### config.mk
export PLATFORM = asap7
export DESIGN_NAME = fetch_sequencer
export DESIGN_NICKNAME = d
export VERILOG_FILES = /design/src/rtl/fetch_sequencer.sv
export SDC_FILE = /design/constraint.sdc
export NUM_CORES = 1
export LEC_CHECK = 0
export ABC_AREA = 1
export BUFFER_PORTS_ARGS = -buffer_cell BUFx2_ASAP7_75t_R
export CORE_ASPECT_RATIO = 0.9
export CORE_MARGIN = 2.5
export CORE_UTILIZATION = 50
export CORNER = BC
export DETAILED_ROUTE_END_ITERATION = 8
export PLACE_DENSITY = 0.79
export SYNTH_ARGS = -nofsm -noshare
export SYNTH_HDL_FRONTEND = slang
export SYNTH_SLANG_ARGS = --single-unit
### constraint.sdc
# times in ps, capacitances in fF
create_clock -name clk -period 175 [get_ports clk]
set_input_delay 35 -clock clk [delete_from_list [all_inputs] [get_ports clk]]
set_output_delay 35 -clock clk [all_outputs]
set_load 0.5 [all_outputs]
### src/rtl/fetch_sequencer.sv
// Instruction-fetch sequencer: requests words at the current PC, presents each
// fetched word to the decoder over valid/ready, and steers the external PC
// register through one-cycle increment and load strobes.
module fetch_sequencer #(
    parameter int unsigned ADDR_WIDTH     = 32,
    parameter int unsigned DATA_WIDTH     = 32,
    parameter int unsigned TIMEOUT_CYCLES = 255
) (
    input  logic                  clk,
    input  logic                  reset,
    input  logic [ADDR_WIDTH-1:0] pc_value,
    output logic                  pc_inc,
    output logic                  pc_load,
    output logic [ADDR_WIDTH-1:0] pc_load_value,
    output logic                  imem_req,
    output logic [ADDR_WIDTH-1:0] imem_addr,
    input  logic                  imem_ack,
    input  logic [DATA_WIDTH-1:0] imem_rdata,
    output logic                  instr_valid,
    input  logic                  instr_ready,
    output logic [DATA_WIDTH-1:0] instr_data,
    output logic [ADDR_WIDTH-1:0] instr_pc,
    input  logic                  redirect_valid,
    input  logic [ADDR_WIDTH-1:0] redirect_target,
    input  logic                  halt,
    output logic                  busy,
    output logic                  fetch_error
);

    localparam int unsigned CNT_W = (TIMEOUT_CYCLES < 2) ? 1 : $clog2(TIMEOUT_CYCLES + 1);
    // Value the counter holds during the last permitted wait cycle.
    localparam logic [CNT_W-1:0] CNT_LAST =
        CNT_W'((TIMEOUT_CYCLES == 0) ? 0 : TIMEOUT_CYCLES - 1);

    typedef enum logic [2:0] {
        S_IDLE,
        S_REQ,
        S_HOLD,
        S_ADVANCE,
        S_REDIRECT,
        S_HALTED,
        S_ERROR
    } state_t;

    state_t                state_q, state_d;
    logic                  redirect_pend_q, redirect_pend_d;
    logic [ADDR_WIDTH-1:0] redirect_target_q, redirect_target_d;
    logic [CNT_W-1:0]      timeout_cnt_q, timeout_cnt_d;
    logic [DATA_WIDTH-1:0] instr_data_q, instr_data_d;
    logic [ADDR_WIDTH-1:0] instr_pc_q, instr_pc_d;

    // State register and datapath flops; reset wins over every state.
    always_ff @(posedge clk) begin
        // NOTE: non-blocking assignments so every flop samples pre-edge values.
        if (reset) begin
            state_q           <= S_IDLE;
            redirect_pend_q   <= 1'b0;
            redirect_target_q <= '0;
            timeout_cnt_q     <= '0;
            instr_data_q      <= '0;
            instr_pc_q        <= '0;
        end else begin
            state_q           <= state_d;
            redirect_pend_q   <= redirect_pend_d;
            redirect_target_q <= redirect_target_d;
            timeout_cnt_q     <= timeout_cnt_d;
            instr_data_q      <= instr_data_d;
            instr_pc_q        <= instr_pc_d;
        end
    end

    // Next-state logic and Moore-style strobes decoded from the current state.
    always_comb begin
        // NOTE: every signal gets a default first so no path infers a latch.
        state_d           = state_q;
        redirect_pend_d   = redirect_pend_q;
        redirect_target_d = redirect_target_q;
        timeout_cnt_d     = timeout_cnt_q;
        instr_data_d      = instr_data_q;
        instr_pc_d        = instr_pc_q;
        pc_inc            = 1'b0;
        pc_load           = 1'b0;
        pc_load_value     = '0;
        imem_req          = 1'b0;
        imem_addr         = '0;
        instr_valid       = 1'b0;
        busy              = 1'b0;
        fetch_error       = 1'b0;

        case (state_q)
            S_IDLE: begin
                state_d = halt ? S_HALTED : S_REQ;
            end
            S_REQ: begin
                imem_req  = 1'b1;
                imem_addr = pc_value;
                busy      = 1'b1;
                if (redirect_valid) begin
                    redirect_target_d = redirect_target;
                end
                if (imem_ack) begin
                    instr_data_d  = imem_rdata;
                    instr_pc_d    = pc_value;
                    timeout_cnt_d = '0;
                    // A redirect seen during the request makes this word stale.
                    state_d = (redirect_pend_q || redirect_valid) ? S_REDIRECT : S_HOLD;
                end else begin
                    if (redirect_valid) begin
                        redirect_pend_d = 1'b1;
                    end
                    if (TIMEOUT_CYCLES != 0) begin
                        if (timeout_cnt_q == CNT_LAST) begin
                            state_d = S_ERROR;
                        end else begin
                            timeout_cnt_d = timeout_cnt_q + 1'b1;
                        end
                    end
                end
            end
            S_HOLD: begin
                instr_valid = 1'b1;
                busy        = 1'b1;
                if (redirect_valid) begin
                    redirect_target_d = redirect_target;
                    state_d           = S_REDIRECT;
                end else if (instr_ready) begin
                    state_d = S_ADVANCE;
                end
            end
            S_ADVANCE: begin
                pc_inc = 1'b1;
                busy   = 1'b1;
                if (redirect_valid) begin
                    redirect_target_d = redirect_target;
                    state_d           = S_REDIRECT;
                end else if (halt) begin
                    state_d = S_HALTED;
                end else begin
                    state_d = S_REQ;
                end
            end
            S_REDIRECT: begin
                pc_load         = 1'b1;
                pc_load_value   = redirect_target_q;
                busy            = 1'b1;
                redirect_pend_d = 1'b0;
                state_d         = halt ? S_HALTED : S_REQ;
            end
            S_HALTED: begin
                if (redirect_valid) begin
                    redirect_target_d = redirect_target;
                    state_d           = S_REDIRECT;
                end else if (!halt) begin
                    state_d = S_REQ;
                end
            end
            S_ERROR: begin
                fetch_error = 1'b1;
            end
            default: begin
                state_d = S_IDLE;
            end
        endcase
    end

    assign instr_data = instr_data_q;
    assign instr_pc   = instr_pc_q;

endmodule

==> impl_results.md, run 1 <==
* Status: finished, violations left
* Failing checks: setup timing
* Slew at the pin closest to its max-slew limit at 69.6 ps
* Total GRT Usage at 0.0927
* Sequential share of power at 0.317
* Post-Place Cells at 897
* Die Width at 17.8 µm
* Internal power at 3.21 mW
* Yosys top cell area share at 0.425
* Die H at 16.6 µm
* Largest fanout on the critical path at 7
* Setup Skew at 3.85 ps
* First-pass GRT wire length at 3500 µm
* Synth async-reset ratio at 0
* Count leader, synth: OA21x2
* Max-slew violations at 0
* Fillers at 563
* Clk buf depth at 2
* Yosys top cell by area: DFFHQNx1
* Share of total power in combinational logic at 0.553
* Peak VDD IR at 18.2 mV
* Clock slew at reported path FFs at 27 ps
* Drt wl/cell at 2.42 µm
* Synth area leaders: DFFHQNx1 (42%), OA21x2 (18%), NOR2x1 (5.9%)
* Syn_nets at 679
* Clock root cell: BUFx4
* Reg2Reg Setup Slack at -42 ps
* Nets@finish at 1077
* Cell variety after synth at 28
* Sw Share at 0.343
* RSZ-0062 raised after global routing: true
* Port bufs at 235
* Post-Syn Area at 74.2 µm²
* Min Clock Period, post-route at 231 ps
* Critical path launch point type: register
* Syn. warnings at 1
* Peak Freq at 4320 MHz
* DP Worst Slack at -13.6 ps
* Layout area overhead at 56.4%
* Fin crit share at 1.32
* Syn Area/Cell at 0.129 µm²
* Die area at 295 µm²
* Synthesis-stage register bit count at 108
* Worst Hold Class: in2reg
* Total clock sinks at 108
* Number of DRC markers in iteration 0 at 130
* Total CTS buffers at 9
* Max_cap viols at 0
* Final std cells w/o fill at 1064
* Final GP Congestion at 0.543
* Hold Vio Cnt, Final at 0
* DR DRC count at 0
* Initial core utilization at 0.511
* Top post-synthesis cells by count: OA21x2 (133), DFFHQNx1 (108), INVx1 (81), NOR2x1 (50), NAND2x1 (48)
* CP Capture Type: output pin
* Cells after synthesis at 577
* Via density at 6.54
* Final HPWL DP at 1690 µm
* CP Class: reg2out
* N_diodes at 0
* Gr ovfl total at 0
* Core area at 145 µm²
* Final setup vio count at 177
* Power per cell area at 42200 nW/µm²
* Sequential element share of the synthesized area at 0.425
* Sw Pwr at 1.68 mW
* Final worst slack at -56.3 ps
* Vias in the first global route at 6362
* Worst R2R Path Depth at 12
* Crit path required time at 140 ps
* Utilization after layout at 0.799
* Most used flip-flop cell after synthesis: DFFHQNx1
* WL final at 2580 µm
* Pre-antenna DRT Iters at 4
* Relative slew slack at 0.783
* Hold depth at 3
* Post-DRT Antenna Nets at 0
* Clock Latency Late Sink at 52 ps
* Crit path DAT at 196 ps
* I/O pins at 236
* Largest net degree at the start of global routing at 37
* Cell Rows at 42
* Total number of vias at 6956
* Htree depth at 3
* CTS tree: built
* Fraction of layout cells with a size suffix above 1 at 0.698
* P_leak at 87.0 nW
* Clock power frac at 0.130
==> cell usage in the layout (no fill, tap or decap), types with 2 or more instances in the layout <==
cell	Yosys	layout
AND2x2	37	18
AND2x4	0	19
AND3x1	3	3
AO21x1	8	7
AO21x2	0	2
AOI21x1	11	11
BUFx12f	0	11
BUFx2	20	297
BUFx3	0	52
BUFx4	0	9
BUFx4f	1	3
BUFx6f	20	60
DFFHQNx1	108	105
DFFHQNx2	0	3
INVx1	81	78
INVx2	1	3
INVx4	1	3
INVx5	1	4
INVx6	1	5
NAND2x1	48	41
NAND2x2	2	9
NAND3x2	1	2
NOR2x1	50	40
NOR2x2	3	13
OA211x2	32	32
OA21x2	133	133
OAI21x1	7	7
==> routing by layer <==
| layer | up-vias | GRT usage | routed length, µm |
|---|---|---|---|
| M4 | 176 | 0.0558 | 315 |
| M1 | 2638 | - | - |
| M6 | 4 | 0 | 0 |
| M5 | 6 | 0.0557 | 207 |
| M3 | 525 | 0.186 | 1250 |
| M7 | - | 0 | 0 |
| M2 | 3607 | 0.159 | 802 |
==> repair_timing <==
item,in CTS,in global routing
endpoints found under the setup margin,111,178
endpoints found under the hold margin,65,31
hold buffers,65,31
setup buffers,16,14
resized for setup,95,103
cloned,10,16
pin swaps,62,40
==> critical path, stage by stage, from the launching register on <==
cell and delay, ps:
DFFHQNx2 56, AND2x4 20, NAND2x2 18, BUFx6f 22
NOR2x1 9, BUFx2 15
==> area by class of cell <==
cell class | instances | area [µm²] | share of cell area
Tap cell | 84 | 2.45 | 0.0211
Clock inverter | 4 | 0.919 | 0.00792
Multi-Input combinational cell | 343 | 36.7 | 0.316
Timing Repair inverter | 5 | 0.510 | 0.00440
Clock buffer | 12 | 1.71 | 0.0147
Sequential cell | 108 | 31.5 | 0.272
Inverter | 86 | 4.11 | 0.0355
Timing Repair Buffer | 422 | 38.1 | 0.328
==> metrics by stage <==
stage | hold slack (ps) | setup TNS [ps] | power, mW | instance area (µm²)
floorplan | 40.6 | 0 | 2.97 | 74.2
global placement | 52.2 | -214 | 3.44 | 93.5
detailed placement | 52.2 | -463 | 3.46 | 93.5
CTS | 0.0114 | -4624 | 4.48 | 107
global route | 2.77 | -7271 | 5.03 | 116
finish | 6.95 | -6423 | 4.89 | 116
==> worst paths after layout <==
kind                                         to                          start
setup / recovery              pc_load_value[16]        state_q[0]$_SDFFE_PP0P_
setup reg to reg      instr_pc[20]$_SDFFE_PP0P_        state_q[0]$_SDFFE_PP0P_
hold reg to reg   timeout_cnt_q[0]$_SDFFE_PP0P_  timeout_cnt_q[0]$_SDFFE_PP0P_
hold / removal       instr_data[0]$_SDFFE_PP0P_                  imem_rdata[0]
==> flip-flops by register name, indices dropped and copies added, names as in the netlist <==
| signal | count |
|---|---|
| redirect_target_q | 32 |
| instr_pc | 32 |
| timeout_cnt_q | 8 |
| state_q | 3 |
| redirect_pend_q | 1 |
| instr_data | 32 |
==> cell families after synthesis <==
group	after synthesis	synth area share
AOI/OAI and AO/OA	193	0.275
DFF	108	0.425
xor gates and xnor gates	1	0.00216
and+or+nand+nor	148	0.184
buffers and inverters	127	0.114
==> power by group through the flow <==
stage | clock, mW | sequential [mW] | combinational, mW
finish | 0.638 | 1.55 | 2.70
global route | 0.664 | 1.56 | 2.80
CTS | 0.638 | 1.53 | 2.30
detailed placement | 0 | 1.57 | 1.89
global placement | 0 | 1.57 | 1.87
floorplan | 0 | 1.55 | 1.42
Power figures use the tool's default switching activity.
==> run 2: changes to the inputs <==
--- a/config.mk
+++ b/config.mk
@@ -5,14 +5,13 @@
 export SDC_FILE = /design/constraint.sdc
 export NUM_CORES = 1
 export LEC_CHECK = 0
-export ABC_AREA = 1
 export BUFFER_PORTS_ARGS = -buffer_cell BUFx2_ASAP7_75t_R
 export CORE_ASPECT_RATIO = 0.9
 export CORE_MARGIN = 2.5
 export CORE_UTILIZATION = 50
 export CORNER = BC
 export DETAILED_ROUTE_END_ITERATION = 8
-export PLACE_DENSITY = 0.79
+export PLACE_DENSITY = 0.8
 export SYNTH_ARGS = -nofsm -noshare
 export SYNTH_HDL_FRONTEND = slang
 export SYNTH_SLANG_ARGS = --single-unit
==> impl_results.md, run 2 <==
* Status: finished, violations left
* Failing checks: setup timing
* Peak Freq at 4410 MHz
* Cell Rows at 41
* Post-Place Cells at 880
* P_leak at 82.0 nW
* Most used flip-flop cell after synthesis: DFFHQNx1
* WL final at 2480 µm
* Max_cap viols at 0
* Fraction of layout cells with a size suffix above 1 at 0.615
* Die area at 287 µm²
* Die Width at 17.6 µm
* Clk buf depth at 2
* Hold Vio Cnt, Final at 0
* M4 Wirelength at 295 µm
* Setup Skew at 3.23 ps
* Critical path launch point type: register
* I/O pins at 236
* Syn Area/Cell at 0.126 µm²
* Crit path required time at 140 ps
* N_diodes at 0
* Final GP Congestion at 0.568
* Clock Latency Late Sink at 50 ps
* Nets@finish at 1002
* M3 wire length at 1190 µm
* Routed M2 length at 748 µm
* Most common cell after layout, fill and taps aside: BUFx2
* Crit path DAT at 192 ps
* Max-slew violations at 0
* Count leader, synth: DFFHQNx1
* Slew at the pin closest to its max-slew limit at 83.6 ps
* Clock slew at reported path FFs at 24 ps
* Sequential element share of the synthesized area at 0.442
* Cells after synthesis at 564
* Total clock sinks at 108
* Syn_nets at 666
* Largest net degree at the start of global routing at 48
* Layout area overhead at 54.7%
* Worst Hold Class: in2reg
* Min Clock Period, post-route at 227 ps
* Final std cells w/o fill at 987
* Initial core utilization at 0.514
* CTS tree: built
* Pre-antenna DRT Iters at 4
* Yosys top cell area share at 0.442
* Htree depth at 3
* Design area at 110 µm²
* Synth async-reset ratio at 0
* Die H at 16.3 µm
* Gr ovfl total at 0
* Area of placed instances at 92.4 µm²
* Peak VDD IR at 13.9 mV
* Port bufs at 235
* Drt wl/cell at 2.51 µm
* Relative slew slack at 0.739
* Core area at 139 µm²
* Synthesis-stage register bit count at 108
* Final setup vio count at 177
* Critical Path, Cell by Cell: BUFx3 > AND3x4 > BUFx6f > AND2x4 > BUFx6f
* Total GRT Usage at 0.0915
* First-pass GRT wire length at 3290 µm
* DP Worst Slack at -17.9 ps
* Synth area leaders: DFFHQNx1 (44%), OA211x2 (17%), AO21x1 (9.3%)
* Number of DRC markers in iteration 0 at 170
* Post-Syn Area at 71.3 µm²
* Yosys top cell by area: DFFHQNx1
* Total number of vias at 6837
* Via density at 6.93
* Cell variety after synth at 27
* Fin Hold WS at 2.15 ps
* Total CTS buffers at 9
* Fin crit share at 1.30
* Final HPWL DP at 1710 µm
* Final worst slack at -51.6 ps
* Clock root cell: BUFx4
* Top post-synthesis cells by count: DFFHQNx1 (108), OA211x2 (101), INVx1 (78), AO21x1 (76), BUFx2 (43)
* Slowest CP cell: DFFHQNx1
* Post-DRT Antenna Nets at 0
* Vias in the first global route at 5979
* CP Class: reg2out
* CP Capture Type: output pin
* Most frequent cells in the layout: BUFx2 (235), DFFHQNx1 (108), OA211x2 (101)
* Slowest stage delay, CP at 45 ps
* DR DRC count at 0
* Cell mode on critical path: BUFx6f
* Utilization after layout at 0.795
* Power per cell area at 37500 nW/µm²
* Syn. warnings at 1
* Largest fanout on the critical path at 7
* RSZ-0062 raised after global routing: true
[run 2: worst max-delay path, delay by kind of cell, from the launching register on]
kind	cells	cell delay, ps
AND/OR/NAND/NOR	2	42
flip-flops	1	45
buffers and inverters	3	48
[run 2: worst paths after layout]
kind,slack [ps],endpoint,depth (start not counted),startpoint
hold / removal,2,instr_data[28]$_SDFFE_PP0P_,2,imem_rdata[28]
setup reg to reg,-36,instr_data[25]$_SDFFE_PP0P_,10,state_q[1]$_SDFFE_PP0P_
hold reg to reg,58,timeout_cnt_q[7]$_SDFFE_PP0P_,3,timeout_cnt_q[7]$_SDFFE_PP0P_
setup / recovery,-52,imem_addr[0],5,state_q[1]$_SDFFE_PP0P_
[run 2: layer usage]
metal | part of all wire | up-vias | track usage
M7 | 0 | - | 0
M6 | 0 | 0 | 0
M5 | 0.099 | 0 | 0.0614
M4 | 0.12 | 183 | 0.0461
M3 | 0.48 | 579 | 0.181
M2 | 0.30 | 3500 | 0.162
M1 | - | 2575 | -
[run 2: cell type report]
| cell class | instances | area (µm²) |
|---|---|---|
| Multi-Input combinational cell | 330 | 35.5 |
| Fill cell | 565 | 28.4 |
| Sequential cell | 108 | 31.5 |
| Timing Repair Buffer | 372 | 35.5 |
| Tap cell | 82 | 2.39 |
| Clock inverter | 4 | 0.365 |
| Inverter | 79 | 3.56 |
| Clock buffer | 12 | 1.46 |
[run 2: metrics by stage]
step | TNS (ps) | power [mW]
6_report | -5626 | 4.13
5_1_grt | -6555 | 4.25
4_1_cts | -4921 | 3.79
3_5_place_dp | -147 | 2.94
3_3_place_gp | -115 | 2.92
2_1_floorplan | -273 | 2.48
[run 2: logic make-up (layout without fill, tap and decap cells)]
kind of cell	Yosys count	count (layout)	synth area share
buf+inv	128	467	0.103
simple gates	132	134	0.163
compound gates	195	195	0.290
flops	108	108	0.442
xor+xnor	1	1	0.00225
[run 2: power by group]
| part | switching [mW] | leakage [nW] | internal, mW |
|---|---|---|---|
| logic | 0.870 | 62.9 | 1.35 |
| clock network | 0.319 | 1.46 | 0.225 |
| registers | 0.106 | 17.6 | 1.26 |
[run 2: repair_timing]
item	in CTS	in global routing
setup endpoints to repair	80	177
setup buffers	15	16
hold buffers	1	41
resized for setup	112	91
cloned	6	17
pin swaps	44	30
endpoints found under the hold margin	2	41
==> run 3: changes to the inputs <==
--- a/config.mk
+++ b/config.mk
@@ -5,7 +5,7 @@
 export SDC_FILE = /design/constraint.sdc
 export NUM_CORES = 1
 export LEC_CHECK = 0
-export BUFFER_PORTS_ARGS = -buffer_cell BUFx2_ASAP7_75t_R
+export BUFFER_PORTS_ARGS = -buffer_cell BUFx3_ASAP7_75t_R
 export CORE_ASPECT_RATIO = 0.9
 export CORE_MARGIN = 2.5
 export CORE_UTILIZATION = 50
==> impl_results.md, run 3 (synthesis results as in run 2) <==
* Die Width at 17.6 µm
* Pre-antenna DRT Iters at 4
* Power per cell area at 37100 nW/µm²
* Sw Share at 0.301
* Die area at 287 µm²
* WL final at 2450 µm
* Max_cap viols at 0
* Sw Pwr at 1.24 mW
* Share of total power in combinational logic at 0.489
* Largest fanout on the critical path at 24
* Total CTS buffers at 9
* DR DRC count at 0
* M4 Wirelength at 326 µm
* Most frequent cells in the layout: BUFx3 (270), DFFHQNx1 (108), OA211x2 (101)
* Routed M2 length at 709 µm
* Fraction of layout cells with a size suffix above 1 at 0.621
* Worst reg2reg startpoint: state_q[1]$_SDFFE_PP0P_
* Crit path DAT at 192 ps
* Hold Vio Cnt, Final at 0
* Overall Power at 4.11 mW
* Fin Hold WS at 2.65 ps
* Utilization after layout at 0.800
* Setup Skew at 3.82 ps
* Clk buf depth at 2
* Peak VDD IR at 12.8 mV
* Vias in the first global route at 6155
* Layout area overhead at 55.5%
* Min-delay src: pc_value[12]
* CP Class: reg2out
* Number of DRC markers in iteration 0 at 178
* Worst Hold Class: in2reg
* Total number of vias at 6800
* N_diodes at 0
* Final GP Congestion at 0.554
* Relative slew slack at 0.773
* Multi-input logic area at 33.7 µm²
* Max-slew violations at 0
* Clock power frac at 0.179
* Initial core utilization at 0.514
* Final setup vio count at 176
* Worst R2R Path Depth at 10
* M3 wire length at 1170 µm
* Crit path required time at 140 ps
* CP Capture Type: output pin
* Setup TNS at -6356 ps
* Clock slew at reported path FFs at 24 ps
* Total GRT Usage at 0.0935
* I/O pins at 236
* Critical path launch point type: register
* Peak Freq at 4410 MHz
* RSZ-0062 raised after global routing: true
* Internal power at 2.87 mW
* Final worst slack at -52.0 ps
* Htree depth at 3
* CTS tree: built
* Min Clock Period, post-route at 227 ps
* Drt wl/cell at 2.43 µm
* Fin crit share at 1.30
* Final HPWL DP at 1740 µm
* Nets@finish at 1022
* Reg area at 31.5 µm²
* First-pass GRT wire length at 3390 µm
* Port bufs at 235
* Clock Latency Late Sink at 51 ps
* Hold depth at 2
* Reg2Reg Capture Point: instr_pc[16]$_SDFFE_PP0P_
* Failing checks: setup timing
* Sequential share of power at 0.332
* Most common cell after layout, fill and taps aside: BUFx3
* Reg2Reg Setup Slack at -43 ps
* Hold worst-path end: instr_pc[12]$_SDFFE_PP0P_
* Via density at 6.75
* P_leak at 82.7 nW
* Gr ovfl total at 0
* Clock root cell: BUFx4
* Die H at 16.3 µm
* Largest net degree at the start of global routing at 54
* Status: finished, violations left
* Fillers at 577
* DP Worst Slack at -19.5 ps
* Total clock sinks at 108
* Cell Rows at 41
* Slew at the pin closest to its max-slew limit at 72.6 ps
* Core area at 139 µm²
* Post-DRT Antenna Nets at 0
run 3: changes by cell type in the layout (fill, tap and decap cells not counted), sizes merged:
cell,before,now
BUF,384,406
AND3,11,10
INV,83,82
run 3: area by class of cell:
class,instances,area share
Tap cell,82,0.0216
Clock inverter,3,0.00276
Inverter,79,0.0321
Timing Repair Buffer,393,0.333
Sequential cell,108,0.284
Multi-Input combinational cell,329,0.304
Clock buffer,13,0.0222
run 3: layer usage:
metal  GRT usage  vias up  share of wire
M4        0.0559      168           0.13
M1             -     2613              -
M7             0        -              0
M6             0        0              0
M2         0.162     3476           0.29
M5        0.0543        0          0.096
M3         0.188      543           0.48
run 3: how the worst max path moves through the flow:
stage                                        startpoint                       endpoint  slack [ps]  cells after the start
after global routing            state_q[0]$_SDFFE_PP0P_              pc_load_value[14]         -58                      6
after CTS                       state_q[1]$_SDFFE_PP0P_                  imem_addr[22]         -50                      5
after global placement    timeout_cnt_q[1]$_SDFFE_PP0P_  timeout_cnt_q[2]$_SDFFE_PP0P_         -15                      5
final                           state_q[1]$_SDFFE_PP0P_                  imem_addr[22]         -52                      5
after detailed placement  timeout_cnt_q[1]$_SDFFE_PP0P_  timeout_cnt_q[2]$_SDFFE_PP0P_         -20                      5
after floorplan           timeout_cnt_q[4]$_SDFFE_PP0P_        state_q[1]$_SDFFE_PP0P_         -12                      5
run 3: repair_timing:
action / 4_1_cts / 5_1_grt
endpoints found under the setup margin: 102 / 177
pin swaps: 19 / 14
hold buffers: 32 / 43
setup buffers: 16 / 12
cloned: 8 / 11
endpoints found under the hold margin: 32 / 43
resized for setup: 39 / 52
run 3: worst max-delay path, cell delays in order (launching register included):
cell and delay, ps:
DFFHQNx1 45, BUFx3 16, AND3x4 26, BUFx12f 18, AND2x2 18, BUFx3 12
run 3: through the flow:
stage,std cells,instance area (µm²)
final,1007,111
after global routing,1007,111
after CTS,946,104
after detailed placement,876,95.4
after floorplan,564,72.1
after global placement,876,95.4
run 3: power groups by stage:
stage               Combinational, mW  Clock, mW  Sequential [mW]
floorplan                        1.09          0             1.39
global placement                 1.61          0             1.39
detailed placement               1.63          0             1.40
CTS                              1.82      0.741             1.36
global route                     2.09      0.762             1.37
finish                           2.01      0.736             1.36
